<file path="src/rtl/mem_pkg.sv">
// rtl/mem_pkg.sv - shared command codes, FSM states and default widths for mem_arbiter
package mem_pkg;

    localparam int DEFAULT_AW = 9;
    localparam int DEFAULT_DW = 16;

    localparam logic [1:0] MNONE  = 2'b00;
    localparam logic [1:0] MREAD  = 2'b01;
    localparam logic [1:0] MWRITE = 2'b10;

    typedef enum logic [1:0] {
        IDLE   = 2'd0,
        ACCESS = 2'd1,
        RDRESP = 2'd2
    } state_t;

    // 2'b11 is not a command; it is treated the same as MNONE.
    function automatic logic is_cmd(input logic [1:0] cmd);
        return (cmd == MREAD) || (cmd == MWRITE);
    endfunction

endpackage

</file>
<file path="src/rtl/rr_pick.sv">
// rtl/rr_pick.sv - two-way round-robin winner selection
// Ports:
//   req0, req1  - valid command present on port 0 / port 1
//   last_grant  - port granted by the previous transaction
//   grant       - winning port id (only meaningful when req0 | req1)
module rr_pick (
    input  logic req0,
    input  logic req1,
    input  logic last_grant,
    output logic grant
);

    // On a tie the port that did not win last time is chosen; otherwise the
    // sole requester wins.
    assign grant = (req0 && req1) ? ~last_grant : req1;

endmodule

</file>
<file path="src/rtl/mem_arbiter.sv">
// rtl/mem_arbiter.sv - two-port arbiter in front of a single synchronous-read RAM
// Ports:
//   clk, reset                    - clock, synchronous active-high reset
//   mX_cmd/mX_addr/mX_wdata       - requester command, address, write data
//   mX_ack                        - pulse in the cycle the request is issued to RAM
//   mX_rdata/mX_rvalid            - per-port read data and its one-cycle valid
//   ram_addr/ram_wdata/ram_write  - RAM request (write enable only in ACCESS)
//   ram_rdata                     - RAM read data, one cycle after the address
//   busy                          - high whenever the FSM is not IDLE
module mem_arbiter
    import mem_pkg::*;
#(
    parameter int AW = DEFAULT_AW,
    parameter int DW = DEFAULT_DW
) (
    input  logic          clk,
    input  logic          reset,
    input  logic [1:0]    m0_cmd,
    input  logic [AW-1:0] m0_addr,
    input  logic [DW-1:0] m0_wdata,
    input  logic [1:0]    m1_cmd,
    input  logic [AW-1:0] m1_addr,
    input  logic [DW-1:0] m1_wdata,
    output logic          m0_ack,
    output logic          m1_ack,
    output logic [DW-1:0] m0_rdata,
    output logic [DW-1:0] m1_rdata,
    output logic          m0_rvalid,
    output logic          m1_rvalid,
    output logic [AW-1:0] ram_addr,
    output logic [DW-1:0] ram_wdata,
    output logic          ram_write,
    input  logic [DW-1:0] ram_rdata,
    output logic          busy
);

    state_t        r_state;
    state_t        w_next;
    logic          r_id;
    logic [1:0]    r_cmd;
    logic [AW-1:0] r_addr;
    logic [DW-1:0] r_wdata;
    logic          r_last_grant;
    logic [DW-1:0] r_rdata0;
    logic [DW-1:0] r_rdata1;

    logic w_req0;
    logic w_req1;
    logic w_any;
    logic w_pick;
    logic w_access;
    logic w_rdresp;

    assign w_req0 = is_cmd(m0_cmd);
    assign w_req1 = is_cmd(m1_cmd);
    assign w_any  = w_req0 | w_req1;

    rr_pick u_rr_pick (
        .req0       (w_req0),
        .req1       (w_req1),
        .last_grant (r_last_grant),
        .grant      (w_pick)
    );

    always_comb begin
        w_next = r_state;
        case (r_state)
            IDLE:    w_next = w_any ? ACCESS : IDLE;
            ACCESS:  w_next = (r_cmd == MWRITE) ? IDLE : RDRESP;
            RDRESP:  w_next = IDLE;
            default: w_next = IDLE;
        endcase
    end

    always_ff @(posedge clk) begin
        if (reset) begin
            r_state      <= IDLE;
            r_id         <= 1'b0;
            r_cmd        <= MNONE;
            r_addr       <= '0;
            r_wdata      <= '0;
            r_last_grant <= 1'b1;
            r_rdata0     <= '0;
            r_rdata1     <= '0;
        end else begin
            r_state <= w_next;
            if (r_state == IDLE && w_any) begin
                r_id    <= w_pick;
                r_cmd   <= w_pick ? m1_cmd   : m0_cmd;
                r_addr  <= w_pick ? m1_addr  : m0_addr;
                r_wdata <= w_pick ? m1_wdata : m0_wdata;
            end
            if (w_access) begin
                r_last_grant <= r_id;
            end
            if (m0_rvalid) begin
                r_rdata0 <= ram_rdata;
            end
            if (m1_rvalid) begin
                r_rdata1 <= ram_rdata;
            end
        end
    end

    assign w_access = (r_state == ACCESS);
    assign w_rdresp = (r_state == RDRESP);

    assign m0_ack    = w_access & ~r_id;
    assign m1_ack    = w_access &  r_id;
    assign m0_rvalid = w_rdresp & ~r_id;
    assign m1_rvalid = w_rdresp &  r_id;

    // RAM data only arrives in RDRESP, so the winner's port bypasses its
    // register that cycle to present the data alongside rvalid; the register
    // captures it at the same edge and holds it afterwards.
    assign m0_rdata = m0_rvalid ? ram_rdata : r_rdata0;
    assign m1_rdata = m1_rvalid ? ram_rdata : r_rdata1;

    assign ram_addr  = r_addr;
    assign ram_wdata = r_wdata;
    assign ram_write = w_access && (r_cmd == MWRITE);
    assign busy      = (r_state != IDLE);

endmodule

</file>
<file path="config.mk">
export PLATFORM = asap7
export DESIGN_NAME = mem_arbiter
export DESIGN_NICKNAME = d
export VERILOG_FILES = /design/src/rtl/mem_pkg.sv /design/src/rtl/rr_pick.sv /design/src/rtl/mem_arbiter.sv
export SDC_FILE = /design/constraint.sdc
export NUM_CORES = 1
export LEC_CHECK = 0
export ABC_AREA = 1
export ABC_CLOCK_PERIOD_IN_PS = 750
export BUFFER_PORTS_ARGS = -buffer_cell BUFx3_ASAP7_75t_R
export CORE_UTILIZATION = 40
export CORNER = WC
export CTS_BUF_LIST = BUFx8_ASAP7_75t_R BUFx16f_ASAP7_75t_R
export DETAILED_ROUTE_END_ITERATION = 10
export PLACE_DENSITY = 0.67
export SLEW_MARGIN = 20
export SYNTH_ARGS = -nofsm -noshare
export SYNTH_HDL_FRONTEND = slang
export SYNTH_HIERARCHICAL = 1
export SYNTH_MINIMUM_KEEP_SIZE = 0
export SYNTH_SLANG_ARGS = --single-unit
</file>
<file path="constraint.sdc">
# times in ps, capacitances in fF
create_clock -name clk -period 750 [get_ports clk]
set_input_delay 187.5 -clock clk [delete_from_list [all_inputs] [get_ports clk]]
set_output_delay 187.5 -clock clk [all_outputs]
set_load 1 [all_outputs]
</file>
Word-level counts from Yosys, hierarchy flattened
Index checks and enable logic that the tools add are counted.
{"block": "totals", "ff_bits": 63, "inputBits": 72}
{"block": "classes", "n_eq_ne": 7, "n_mux": 9, "bitwise": 7, "reduce_logical": 7}
{"operator": "$mux W16", "n": 3}
{"operator": "$mux W9", "n": 1}
{"operator": "$eq A2 B2 Y1 const B", "n": 4}
{"operator": "$eq A2 B1 Y1 const B", "n": 3}
{"operator": "$and A1 B1 Y1", "n": 4}
{"operator": "$mux W2", "n": 2}
{"operator": "$pmux W2 S2", "n": 1}
{"operator": "$logic_and A1 B1 Y1", "n": 3}
{"operator": "$logic_not A2 Y1", "n": 1}
{"operator": "$logic_or A1 B1 Y1", "n": 2}
{"operator": "$mux W1", "n": 2}
{"operator": "$not A1 Y1", "n": 2}
{"operator": "$reduce_bool A2 Y1", "n": 1}
{"operator": "$or A1 B1 Y1", "n": 1}

Longest topological paths before layout
Gate-level depths: netlist (run 1).
{"block": "logic_depth", "depth_word": 5, "depth_mapped": 9, "mapped_depth_nobuf": 7}

Cells and area by module
The synthesis (run 1) kept the hierarchy.
{"module": "mem_arbiter", "instances": 1, "cells_each": 404, "area_each_um2": 51.001, "seq_area_each_um2": 18.371}
{"module": "rr_pick", "instances": 1, "cells_each": 2, "area_each_um2": 0.175, "seq_area_each_um2": 0.000}

Least setup slack after synthesis (run 1)
Ideal clock, no wire load.
{"block": "synth_path", "kind": "input-to-reg", "startpoint": "in m1_cmd[1]", "endpoint": "reg r_wdata[10] (netlist: ram_wdata[10])", "setup_time_ps": 29.4, "t_arrival_ps": 452.0, "required_ps": 720.6, "setup_slack_ps": 268.6, "cell_stages": 9, "n_path_buf": 2, "path_cell_list": "XOR2x2 -> INVx2 -> AOI21x1 -> BUFx2 -> BUFx2 -> AND2x2 -> AO21x1 -> OAI21x1 -> NOR2x2"}
{"block": "synth_via", "elab_chain_cells": 5}
{"element": "start, declared", "line": "mem_arbiter.sv:21", "source": "input logic [1:0] m1_cmd,"}
{"element": "$eq A2 B1 Y1 / $eq A2 B2 Y1 (equally long branches)", "line": "mem_pkg.sv:19", "source": "return (cmd == MREAD) || (cmd == MWRITE);"}
{"element": "$logic_or A1 B1 Y1 *", "line": "mem_pkg.sv:19"}
{"element": "$logic_and A1 B1 Y1", "line": "rr_pick.sv:15", "source": "assign grant = (req0 && req1) ? ~last_grant : req1;"}
{"element": "$mux W1 *", "line": "rr_pick.sv:15"}
{"element": "net w_pick", "line": "mem_arbiter.sv:50", "source": "logic w_pick;"}
{"element": "$mux W16 *", "line": "mem_arbiter.sv:91", "source": "r_wdata <= w_pick ? m1_wdata : m0_wdata;"}
{"element": "end signal, assigned", "line": "mem_arbiter.sv:91"}
{"element": "end, declared", "line": "mem_arbiter.sv:42", "source": "logic [DW-1:0] r_wdata;"}
Mark *: on every way through the listed nets, which the timed path passes. The rest lies on a longest branch.
A chain may end at the register's enable or synchronous reset.

Final worst setup path (run 1)
{"block": "layout_path", "startpoint": "reg r_state[1]", "endpoint": "out m0_rdata[1]"}
{"block": "layout_via", "elab_chain_cells": 3}
{"element": "start, declared", "line": "mem_arbiter.sv:37", "source": "state_t r_state;"}
{"element": "start signal, assigned", "line": "mem_arbiter.sv:86", "source": "r_state <= w_next;"}
{"element": "$eq A2 B2 Y1", "line": "mem_arbiter.sv:106", "source": "assign w_rdresp = (r_state == RDRESP);"}
{"element": "$and A1 B1 Y1", "line": "mem_arbiter.sv:110", "source": "assign m0_rvalid = w_rdresp & ~r_id;"}
{"element": "$mux W16"}
{"element": "end, declared", "line": "mem_arbiter.sv:26", "source": "output logic [DW-1:0] m0_rdata,"}
No other way between the ends.

==> results of run 1 <==
-- state kept, by name (all words and copies together), names as in the netlist --
name and flops:
ram_wdata 16, r_rdata0 16, r_id 1, r_last_grant 1
r_rdata1 16, ram_addr 9, r_cmd 2, r_state 2
-- cell usage in the layout, fill, tap and decap left out, drive strengths merged --
cell type,n
BUF,155
XOR2,2
OR2,32
DFFHQN,63
INV,39
AO21,27
OA211,1
OR3,1
OAI21,29
NAND2,64
AOI21,33
NOR2,31
AND3,5
AND2,56
-- per-layer routing --
metal / part of all wire / track usage / vias to the layer above
M2: 0.38 / 0.141 / 1761
M3: 0.45 / 0.130 / 180
M1: - / - / 1511
M6: 0 / 0 / 0
M4: 0.079 / 0.0275 / 103
M5: 0.089 / 0.0468 / 2
M7: 0 / 0 / -
-- cell usage after synthesis, drive strengths merged --
library cell  number
OR3                1
OA211              1
AND3               5
OR2               32
BUF               27
NOR2              31
XOR2               2
AO21              27
OAI21             29
INV               35
AND2              56
NAND2             64
AOI21             33
DFFHQN            63
-- logic make-up (layout without fill, tap and decap cells) --
kind of cell	Yosys count	after routing	share of synthesized area
and+or+nand+nor	189	189	0.356
AOI/OAI and AO/OA	90	90	0.190
buffers and inverters	62	194	0.0889
xor gates and xnor gates	2	2	0.00627
DFF	63	63	0.359
-- final timing paths --
kind	from	endpoint	slack, ps	cells past startpoint
setup / recovery	r_state[1]	m0_rdata[1]	118	6
hold reg to reg	r_rdata1[6]	r_rdata1[6]	96	2
setup reg to reg	r_last_grant	ram_wdata[4]	353	7
hold / removal	r_rdata1[6]	r_rdata1[6]	96	2
-- power groups by stage --
| stage | logic [mW] | registers (mW) | clock network (mW) |
|---|---|---|---|
| finish | 0.0791 | 0.0948 | 0.0720 |
| global route | 0.0836 | 0.0954 | 0.0761 |
| CTS | 0.0791 | 0.0949 | 0.0735 |
| detailed placement | 0.0789 | 0.0973 | 0 |
| global placement | 0.0784 | 0.0973 | 0 |
| floorplan | 0.0605 | 0.0968 | 0 |
-- critical path, stage by stage (launching register included) --
cell and delay [ps]:
DFFHQNx1_ASAP7_75t_R 92, INVx1_ASAP7_75t_R 35, AND3x1_ASAP7_75t_R 43, BUFx3_ASAP7_75t_R 79
OR2x2_ASAP7_75t_R 63, NAND2x1_ASAP7_75t_R 16, BUFx3_ASAP7_75t_R 30
-- final cells by class --
type,instances,area (um^2)
inverter,35,1.56
multi-input combinational,281,28.3
tap,82,2.39
clock inverter,4,0.233
timing repair buffer,144,12.8
clock buffer,11,2.07
fill,672,58.7
sequential,63,18.4
-- metrics by stage --
stage / std cells / worst slack (ps)
global placement: 603 / 190
global route: 620 / 96.1
CTS: 618 / 116
detailed placement: 603 / 184
floorplan: 406 / 269
finish: 620 / 118
==> results.yml, run 1 <==
status:
  status: "completed"
sta:
  final-setup-viol-count: 0
  slew_violations: 0
  max_clock_freq_ghz: 1.58
  finalCritPeriodShare: 0.842
  timing_hold_violations_final: 0
  relative_slew_margins: 0.419
  grt_setup_unrepaired: "false"
  finalClockSkew_ps: 3.48
  final.setup.tns_ps: 0
  fin_hold_ws_ps: 96.2
  layout_min_cycle_time_ps: 632
  worst_pin_slew_ps: 186
layout:
  antenna_diode_count: 0
  layout-drive-gt1-share: 0.517
  final_core_utilization: 0.528
  syn2layout_area_growth_pct: 28.3
  post-route-cell-area_um2: 65.7
  design.final.nets: 606
clock_network:
  cts.reportedPaths.clkPinSlew_ps: 21
  cts_tree: "built"
  cts.hold.buffers_added: 0
  clkSinkCount: 63
  cts-htree-levels: 3
  clk_root_buffer_cell: "BUFx8_ASAP7_75t_R"
  cts.repair_timing.setup_buffer_count: 0
  clk_latency_ps: 74
  cts_buffer_depth: 2
  cts_inserted_buffers: 9
  post_cts.resized_instances: 0
grt:
  number_of_global_route_vias_before_repair: 3673
  gr-usage-all-layers: 0.0696
  grt_first_pass_wirelength_um: 1620
  grt_overflow: 0
  grt_start_max_net_pins: 58
logic_synthesis:
  yosysSeqAreaShare: 0.359
  synth_area_leader_cell: "DFFHQNx1_ASAP7_75t_R"
  yosys.area.top_type_share: 0.359
  synth_warnings: 33
  synth.lib_cells_used.distinct: 20
  post_synth.cell_area_avg_um2: 0.126
  synthCells: 406
  synthTopCellsByArea: "DFFHQNx1_ASAP7_75t_R (36%), NAND2x1_ASAP7_75t_R (11%), AND2x2_ASAP7_75t_R (9.4%)"
  synth_fp_nets: 478
  synth_area_um2: 51.2
  synth.ff_latch_count: 63
power_and_ir_drop:
  cellInternalPower_mw: 0.175
  combPwrFrac: 0.322
  clockPowerShare: 0.293
  total_leakage_power_nw: 934
  total_switching_power_mw: 0.0698
  power.switching_fraction: 0.284
  total_power_mw: 0.246
  p_per_area_mw_per_mm2: 3740
  power.sequential.fraction: 0.385
  vdd_ir_drop_max_mv: 2.13
placed_design:
  place_congestion: 0.524
  dpl.hpwl_um: 781
  place_area_um2: 63.0
  placement.io_buffers: 134
critical_path:
  critPathArrivalTime_ps: 444
  critPathRequiredTime_ps: 563
  timing.critical_path.fanout_max: 33
  timing.setup.critical_path_class: "flop to output pin"
  timing.critical_path.to_type: "output pin"
  cp-start-kind: "flop"
flow_run:
  max-cap-violations: 0
drt:
  m4RoutedLength_um: 78
  post_drt_wl_per_cell_um: 1.59
  dr_wl_m3_um: 443
  vias_per_cell: 5.74
  drt-m2-wl_um: 376
  totalWireLength_um: 987
  detailedRoute.firstPassIterationCount: 3
  detailedRoute.firstIterationViolations: 69
  route.vias.total: 3557
  detail-route-antenna-nets: 0
  drc: 0
floorplanning:
  die_area_um2: 177
  die_width_um: 13.3
  number_of_rows_in_the_core_area: 41
  placeableCoreArea_um2: 124
  num_io_pins: 135
  dieHeight_um: 13.3
  initial_core_util: 0.412
worst_hold_path:
  min_path_type: "flop to flop"
No activity file was read; power rests on OpenSTA's default activity.
==> run 2, diff against run 1 <==
--- a/config.mk
+++ b/config.mk
@@ -5,14 +5,14 @@
 export SDC_FILE = /design/constraint.sdc
 export NUM_CORES = 1
 export LEC_CHECK = 0
-export ABC_AREA = 1
-export ABC_CLOCK_PERIOD_IN_PS = 750
+export ABC_AREA = 0
+export ABC_CLOCK_PERIOD_IN_PS = 540
 export BUFFER_PORTS_ARGS = -buffer_cell BUFx3_ASAP7_75t_R
 export CORE_UTILIZATION = 40
 export CORNER = WC
 export CTS_BUF_LIST = BUFx8_ASAP7_75t_R BUFx16f_ASAP7_75t_R
 export DETAILED_ROUTE_END_ITERATION = 10
-export PLACE_DENSITY = 0.67
+export PLACE_DENSITY = 0.71
 export SLEW_MARGIN = 20
 export SYNTH_ARGS = -nofsm -noshare
 export SYNTH_HDL_FRONTEND = slang
==> constraint.sdc (replaced) <==
# times in ps, capacitances in fF
create_clock -name clk -period 540 [get_ports clk]
set_input_delay 135 -clock clk [delete_from_list [all_inputs] [get_ports clk]]
set_output_delay 135 -clock clk [all_outputs]
set_load 1 [all_outputs]
==> run 2 against run 1 <==
  * Die area shrank 5.3%
  * Critical path depth is the same
  * Sequential power grew 40%
  * Routed wire length shrank 2.8%
  * Register-to-register slack lost 180 ps
  * Synthesized cell count is the same
  * Clock power grew 38%
  * Flip-flop and latch count is the same
  * Critical path type unchanged
  * Critical endpoint is now m1_rdata[9]
  * Largest cell class unchanged
==> results.yml, run 2 <==
logic_synthesis:
  yosys.cell_count.top_type: "DFFHQNx1_ASAP7_75t_R"
  synthCells: 406
  synth_fp_nets: 478
  synth_area_leader_cell: "DFFHQNx1_ASAP7_75t_R"
  yosysSeqAreaShare: 0.383
  synthTopCellsByArea: "DFFHQNx1_ASAP7_75t_R (38%), AND2x2_ASAP7_75t_R (11%), OA211x2_ASAP7_75t_R (7.0%)"
  async_flop_share: 0
  post_synth_most_frequent_cells: "DFFHQNx1_ASAP7_75t_R (63), AND2x2_ASAP7_75t_R (61), BUFx2_ASAP7_75t_R (39)"
  synth-main-ff-cell: "DFFHQNx1_ASAP7_75t_R"
  synth_area_um2: 48.0
  synth.ff_latch_count: 63
  synth.lib_cells_used.distinct: 19
  post_synth.cell_area_avg_um2: 0.118
  yosys.area.top_type_share: 0.383
  synth_warnings: 33
grt:
  gr-usage-all-layers: 0.0710
  grt_start_max_net_pins: 41
  number_of_global_route_vias_before_repair: 3435
  grt_overflow: 0
  grt_first_pass_wirelength_um: 1550
floorplanning:
  num_io_pins: 135
  placeableCoreArea_um2: 118
  die_area_um2: 168
  die_width_um: 13.0
  dieHeight_um: 13.0
  initial_core_util: 0.407
  number_of_rows_in_the_core_area: 40
placed_design:
  placement.io_buffers: 134
  dp_slack_ps: 65.9
  place_area_um2: 58.6
  dpl.hpwl_um: 744
  place_congestion: 0.522
power_and_ir_drop:
  vdd_ir_drop_max_mv: 2.06
  combPwrFrac: 0.273
  total_switching_power_mw: 0.0818
  total_leakage_power_nw: 964
  clockPowerShare: 0.311
  p_per_area_mw_per_mm2: 5230
  power.switching_fraction: 0.255
  power.sequential.fraction: 0.415
  cellInternalPower_mw: 0.238
  total_power_mw: 0.320
sta:
  layout_min_cycle_time_ps: 519
  finalCritPeriodShare: 0.961
  final.setup.tns_ps: 0
  worst_pin_slew_ps: 171
  final-setup-viol-count: 0
  grt_setup_unrepaired: "false"
  layout_setup_ws_ps: 21.1
  timing_hold_violations_final: 0
  slew_violations: 0
  relative_slew_margins: 0.467
  max_clock_freq_ghz: 1.93
  finalClockSkew_ps: 3.40
clock_network:
  clk_latency_ps: 73
  cts-htree-levels: 3
  cts.reportedPaths.clkPinSlew_ps: 21
  cts_buffer_depth: 2
  clkSinkCount: 63
  cts_tree: "built"
  cts_inserted_buffers: 9
  clk_root_buffer_cell: "BUFx8_ASAP7_75t_R"
layout:
  regArea_um2: 18.4
  final_core_utilization: 0.520
  post-route-cell-area_um2: 61.2
  layout-drive-gt1-share: 0.622
  layout_commonest_cell: "BUFx3_ASAP7_75t_R"
  syn2layout_area_growth_pct: 27.6
  nFillCells: 647
  mostFrequentLayoutCells: "BUFx3_ASAP7_75t_R (137), DFFHQNx1_ASAP7_75t_R (63), AND2x2_ASAP7_75t_R (61), INVx1_ASAP7_75t_R (34), NOR2x1_ASAP7_75t_R (33)"
  multi_input_logic_area_um2: 23.6
  design.final.nets: 580
  antenna_diode_count: 0
critical_path:
  timing.critical_path.to_type: "output pin"
  cp-start-kind: "flop"
  timing.critical_path.fanout_max: 33
  timing.setup.critical_path_class: "flop to output pin"
  critPathArrivalTime_ps: 384
  critPathRequiredTime_ps: 405
drt:
  post_drt_wl_per_cell_um: 1.62
  drc: 0
  totalWireLength_um: 959
  route.vias.total: 3509
  vias_per_cell: 5.92
  detailedRoute.firstIterationViolations: 50
  detail-route-antenna-nets: 0
  detailedRoute.firstPassIterationCount: 3
worst_hold_path:
  min_path_type: "input pin to flop"
status:
  status: "completed"
flow_run:
  max-cap-violations: 0
run 2: cells by family after synthesis:
| logic type | Yosys count | share of synthesized area |
|---|---|---|
| and+or+nand+nor | 159 | 0.290 |
| AOI/OAI and AO/OA | 92 | 0.196 |
| buffers and inverters | 90 | 0.125 |
| DFF | 63 | 0.383 |
| xor gates and xnor gates | 2 | 0.00668 |
run 2: metal layers:
layer,share of wire,vias to the layer above,routed length [um],GRT usage
M1,-,1461,-,-
M2,0.40,1754,379,0.157
M3,0.40,240,387,0.120
M4,0.16,54,149,0.0486
M5,0.044,0,42,0.0294
M6,0,0,0,0
M7,0,-,0,0
run 2: repair_timing:
item | 4_1_cts | 5_1_grt
setup buffers | 1 | 1
pin swaps | 0 | 0
hold buffers | 0 | 0
setup endpoints to repair | 32 | 16
resized for setup | 4 | 2
run 2: through the flow:
stage                     instances  hold slack [ps]
final                           593             80.2
after global routing            593             78.2
after CTS                       592             78.0
after detailed placement        575              110
after global placement          573              110
after floorplan                 406              108
run 2: path summary, 6_finish.rpt:
path | from | endpoint | slack [ps] | depth (start not counted)
max | r_id | m1_rdata[9] | 21 | 6
min | reset | r_state[0] | 80 | 2
max reg2reg | r_state[1] | ram_addr[6] | 170 | 6
min reg2reg | r_rdata1[5] | r_rdata1[5] | 110 | 2
run 2: worst max-delay path, stage by stage, from the launching register on:
cell and delay [ps]:
DFFHQNx1_ASAP7_75t_R 91, INVx2_ASAP7_75t_R 23, AND3x1_ASAP7_75t_R 42, BUFx10_ASAP7_75t_R 48
AND2x2_ASAP7_75t_R 43, OR2x2_ASAP7_75t_R 28, BUFx3_ASAP7_75t_R 24
run 2: area by class of cell:
type	instances	area share
timing repair buffer	145	0.211
multi-input combinational	253	0.386
sequential	63	0.300
clock inverter	4	0.00381
clock buffer	12	0.0343
tap	80	0.0381
inverter	36	0.0264
run 2: power by group through the flow:
stage | Clock, mW | Sequential (mW) | Combinational (mW)
floorplan | 0 | 0.136 | 0.0685
global placement | 0 | 0.137 | 0.0864
detailed placement | 0 | 0.137 | 0.0877
CTS | 0.101 | 0.133 | 0.0884
global route | 0.106 | 0.134 | 0.0930
finish | 0.0997 | 0.133 | 0.0876
==> run 3, diff against run 2 <==
--- a/config.mk
+++ b/config.mk
@@ -13,6 +13,7 @@
 export CTS_BUF_LIST = BUFx8_ASAP7_75t_R BUFx16f_ASAP7_75t_R
 export DETAILED_ROUTE_END_ITERATION = 10
 export PLACE_DENSITY = 0.71
+export SETUP_SLACK_MARGIN = 30.0
 export SLEW_MARGIN = 20
 export SYNTH_ARGS = -nofsm -noshare
 export SYNTH_HDL_FRONTEND = slang
==> run 3 against run 2 <==
  * Clock power barely moved
  * Largest power group unchanged
  * Sequential power barely moved
  * Largest cell class unchanged
  * Combinational power rose by 2%
==> results.yml, run 3 (synthesis results as in run 2) <==
placed_design:
  dpl.hpwl_um: 744
  place.detailed.instances: 575
  placement.io_buffers: 134
  dp_slack_ps: 65.9
  place_congestion: 0.522
drt:
  detail-route-antenna-nets: 0
  vias_per_cell: 5.90
  detailedRoute.firstPassIterationCount: 3
  detailedRoute.firstIterationViolations: 42
  post_drt_wl_per_cell_um: 1.63
  drc: 0
  route.vias.total: 3529
  totalWireLength_um: 977
critical_path:
  critPathRequiredTime_ps: 405
  timing.critical_path.fanout_max: 17
  critPathArrivalTime_ps: 374
  timing.setup.critical_path_class: "flop to output pin"
  cp-start-kind: "flop"
  timing.reg2reg.setup_slack_ps: 169
  timing.critical_path.to_type: "output pin"
clock_network:
  clk_root_buffer_cell: "BUFx8_ASAP7_75t_R"
  cts.reportedPaths.clkPinSlew_ps: 21
  clkSinkCount: 63
  cts_tree: "built"
  clk_latency_ps: 73
  cts_inserted_buffers: 9
  cts.hold.buffers_added: 0
  cts-htree-levels: 3
  cts_buffer_depth: 2
sta:
  grt_setup_unrepaired: "true"
  finalClockSkew_ps: 3.47
  layout_min_cycle_time_ps: 509
  timing_hold_violations_final: 0
  final.setup.tns_ps: 0
  final-setup-viol-count: 0
  slew_violations: 0
  relative_slew_margins: 0.463
  worst_pin_slew_ps: 172
  finalCritPeriodShare: 0.943
  layout_setup_ws_ps: 30.5
  max_clock_freq_ghz: 1.96
grt:
  grt_first_pass_wirelength_um: 1570
  number_of_global_route_vias_before_repair: 3454
  grt_start_max_net_pins: 41
  grt_overflow: 0
  gr-usage-all-layers: 0.0721
layout:
  layout_commonest_cell: "BUFx3_ASAP7_75t_R"
  final_cells: 598
  syn2layout_area_growth_pct: 28.7
  layout-drive-gt1-share: 0.627
  final_core_utilization: 0.524
  mostFrequentLayoutCells: "BUFx3_ASAP7_75t_R (137), DFFHQNx1_ASAP7_75t_R (63), AND2x2_ASAP7_75t_R (61), INVx1_ASAP7_75t_R (35), NOR2x1_ASAP7_75t_R (33)"
  antenna_diode_count: 0
  design.final.nets: 585
power_and_ir_drop:
  vdd_ir_drop_max_mv: 2.23
  total_leakage_power_nw: 984
  total_power_mw: 0.322
  p_per_area_mw_per_mm2: 5210
  total_switching_power_mw: 0.0821
  power.switching_fraction: 0.255
  power.sequential.fraction: 0.413
  combPwrFrac: 0.277
  cellInternalPower_mw: 0.239
  clockPowerShare: 0.310
floorplanning:
  number_of_rows_in_the_core_area: 40
  initial_core_util: 0.407
  die_area_um2: 168
  die_width_um: 13.0
  dieHeight_um: 13.0
  num_io_pins: 135
  placeableCoreArea_um2: 118
worst_hold_path:
  min_path_type: "input pin to flop"
status:
  status: "completed"
flow_run:
  max-cap-violations: 0
run 3: changes by cell type in the layout (fill, tap and decap cells not counted):
cell / previous run / this run
AND3x1_ASAP7_75t_R: 4 / 2
INVx2_ASAP7_75t_R: 5 / 4
INVx1_ASAP7_75t_R: 34 / 35
BUFx8_ASAP7_75t_R: 13 / 12
BUFx6f_ASAP7_75t_R: 1 / 3
BUFx2_ASAP7_75t_R: 4 / 7
BUFx10_ASAP7_75t_R: 1 / 2
AND3x2_ASAP7_75t_R: 0 / 2
run 3: path summary, 6_finish.rpt:
kind / startpoint / endpoint / depth (start not counted)
max: r_id / m1_rdata[7] / 6
min: reset / r_state[0] / 2
max reg2reg: r_state[1] / ram_addr[6] / 6
min reg2reg: r_rdata1[5] / r_rdata1[5] / 2
run 3: stage by stage:
step	hold slack (ps)	cell area [um^2]
floorplan	108	48.0
global placement	110	58.3
detailed placement	110	58.6
CTS	78.0	61.6
global route	78.2	61.8
finish	80.4	61.8
run 3: power groups by stage:
stage	Sequential [mW]	Combinational, mW	Clock, mW
2_1_floorplan	0.136	0.0685	0
6_report	0.133	0.0890	0.0997
3_5_place_dp	0.137	0.0877	0
3_3_place_gp	0.137	0.0864	0
5_1_grt	0.134	0.0944	0.106
4_1_cts	0.133	0.0898	0.101
run 3: what timing repair did:
item | in CTS | in global routing
setup buffers | 3 | 2
setup endpoints to repair | 32 | 32
gates cloned | 2 | 0
resized for setup | 14 | 0
run 3: final cells by class:
cell class              count  area [um^2]
clock inverters             4        0.233
repair buffers            150         13.5
inverters                  36         1.60
well taps                  80         2.33
fillers                   655         56.0
multi-input cells         253         23.7
clock buffers              12         2.10
flip-flops and latches     63         18.4
run 3: per-layer routing:
metal  routed length (um)  up-vias  global-route usage
M4                    143       54              0.0476
M2                    396     1774               0.161
M7                      0        -                   0
M1                      -     1471                   -
M6                      0        0                   0
M3                    395      230               0.122
M5                     42        0              0.0294
run 3: worst max-delay path, stage by stage (launching register included):
cell	delay, ps
DFFHQNx1_ASAP7_75t_R	86
INVx1_ASAP7_75t_R	26
AND3x2_ASAP7_75t_R	52
BUFx10_ASAP7_75t_R	43
AND2x2_ASAP7_75t_R	37
OR2x2_ASAP7_75t_R	29
BUFx3_ASAP7_75t_R	25
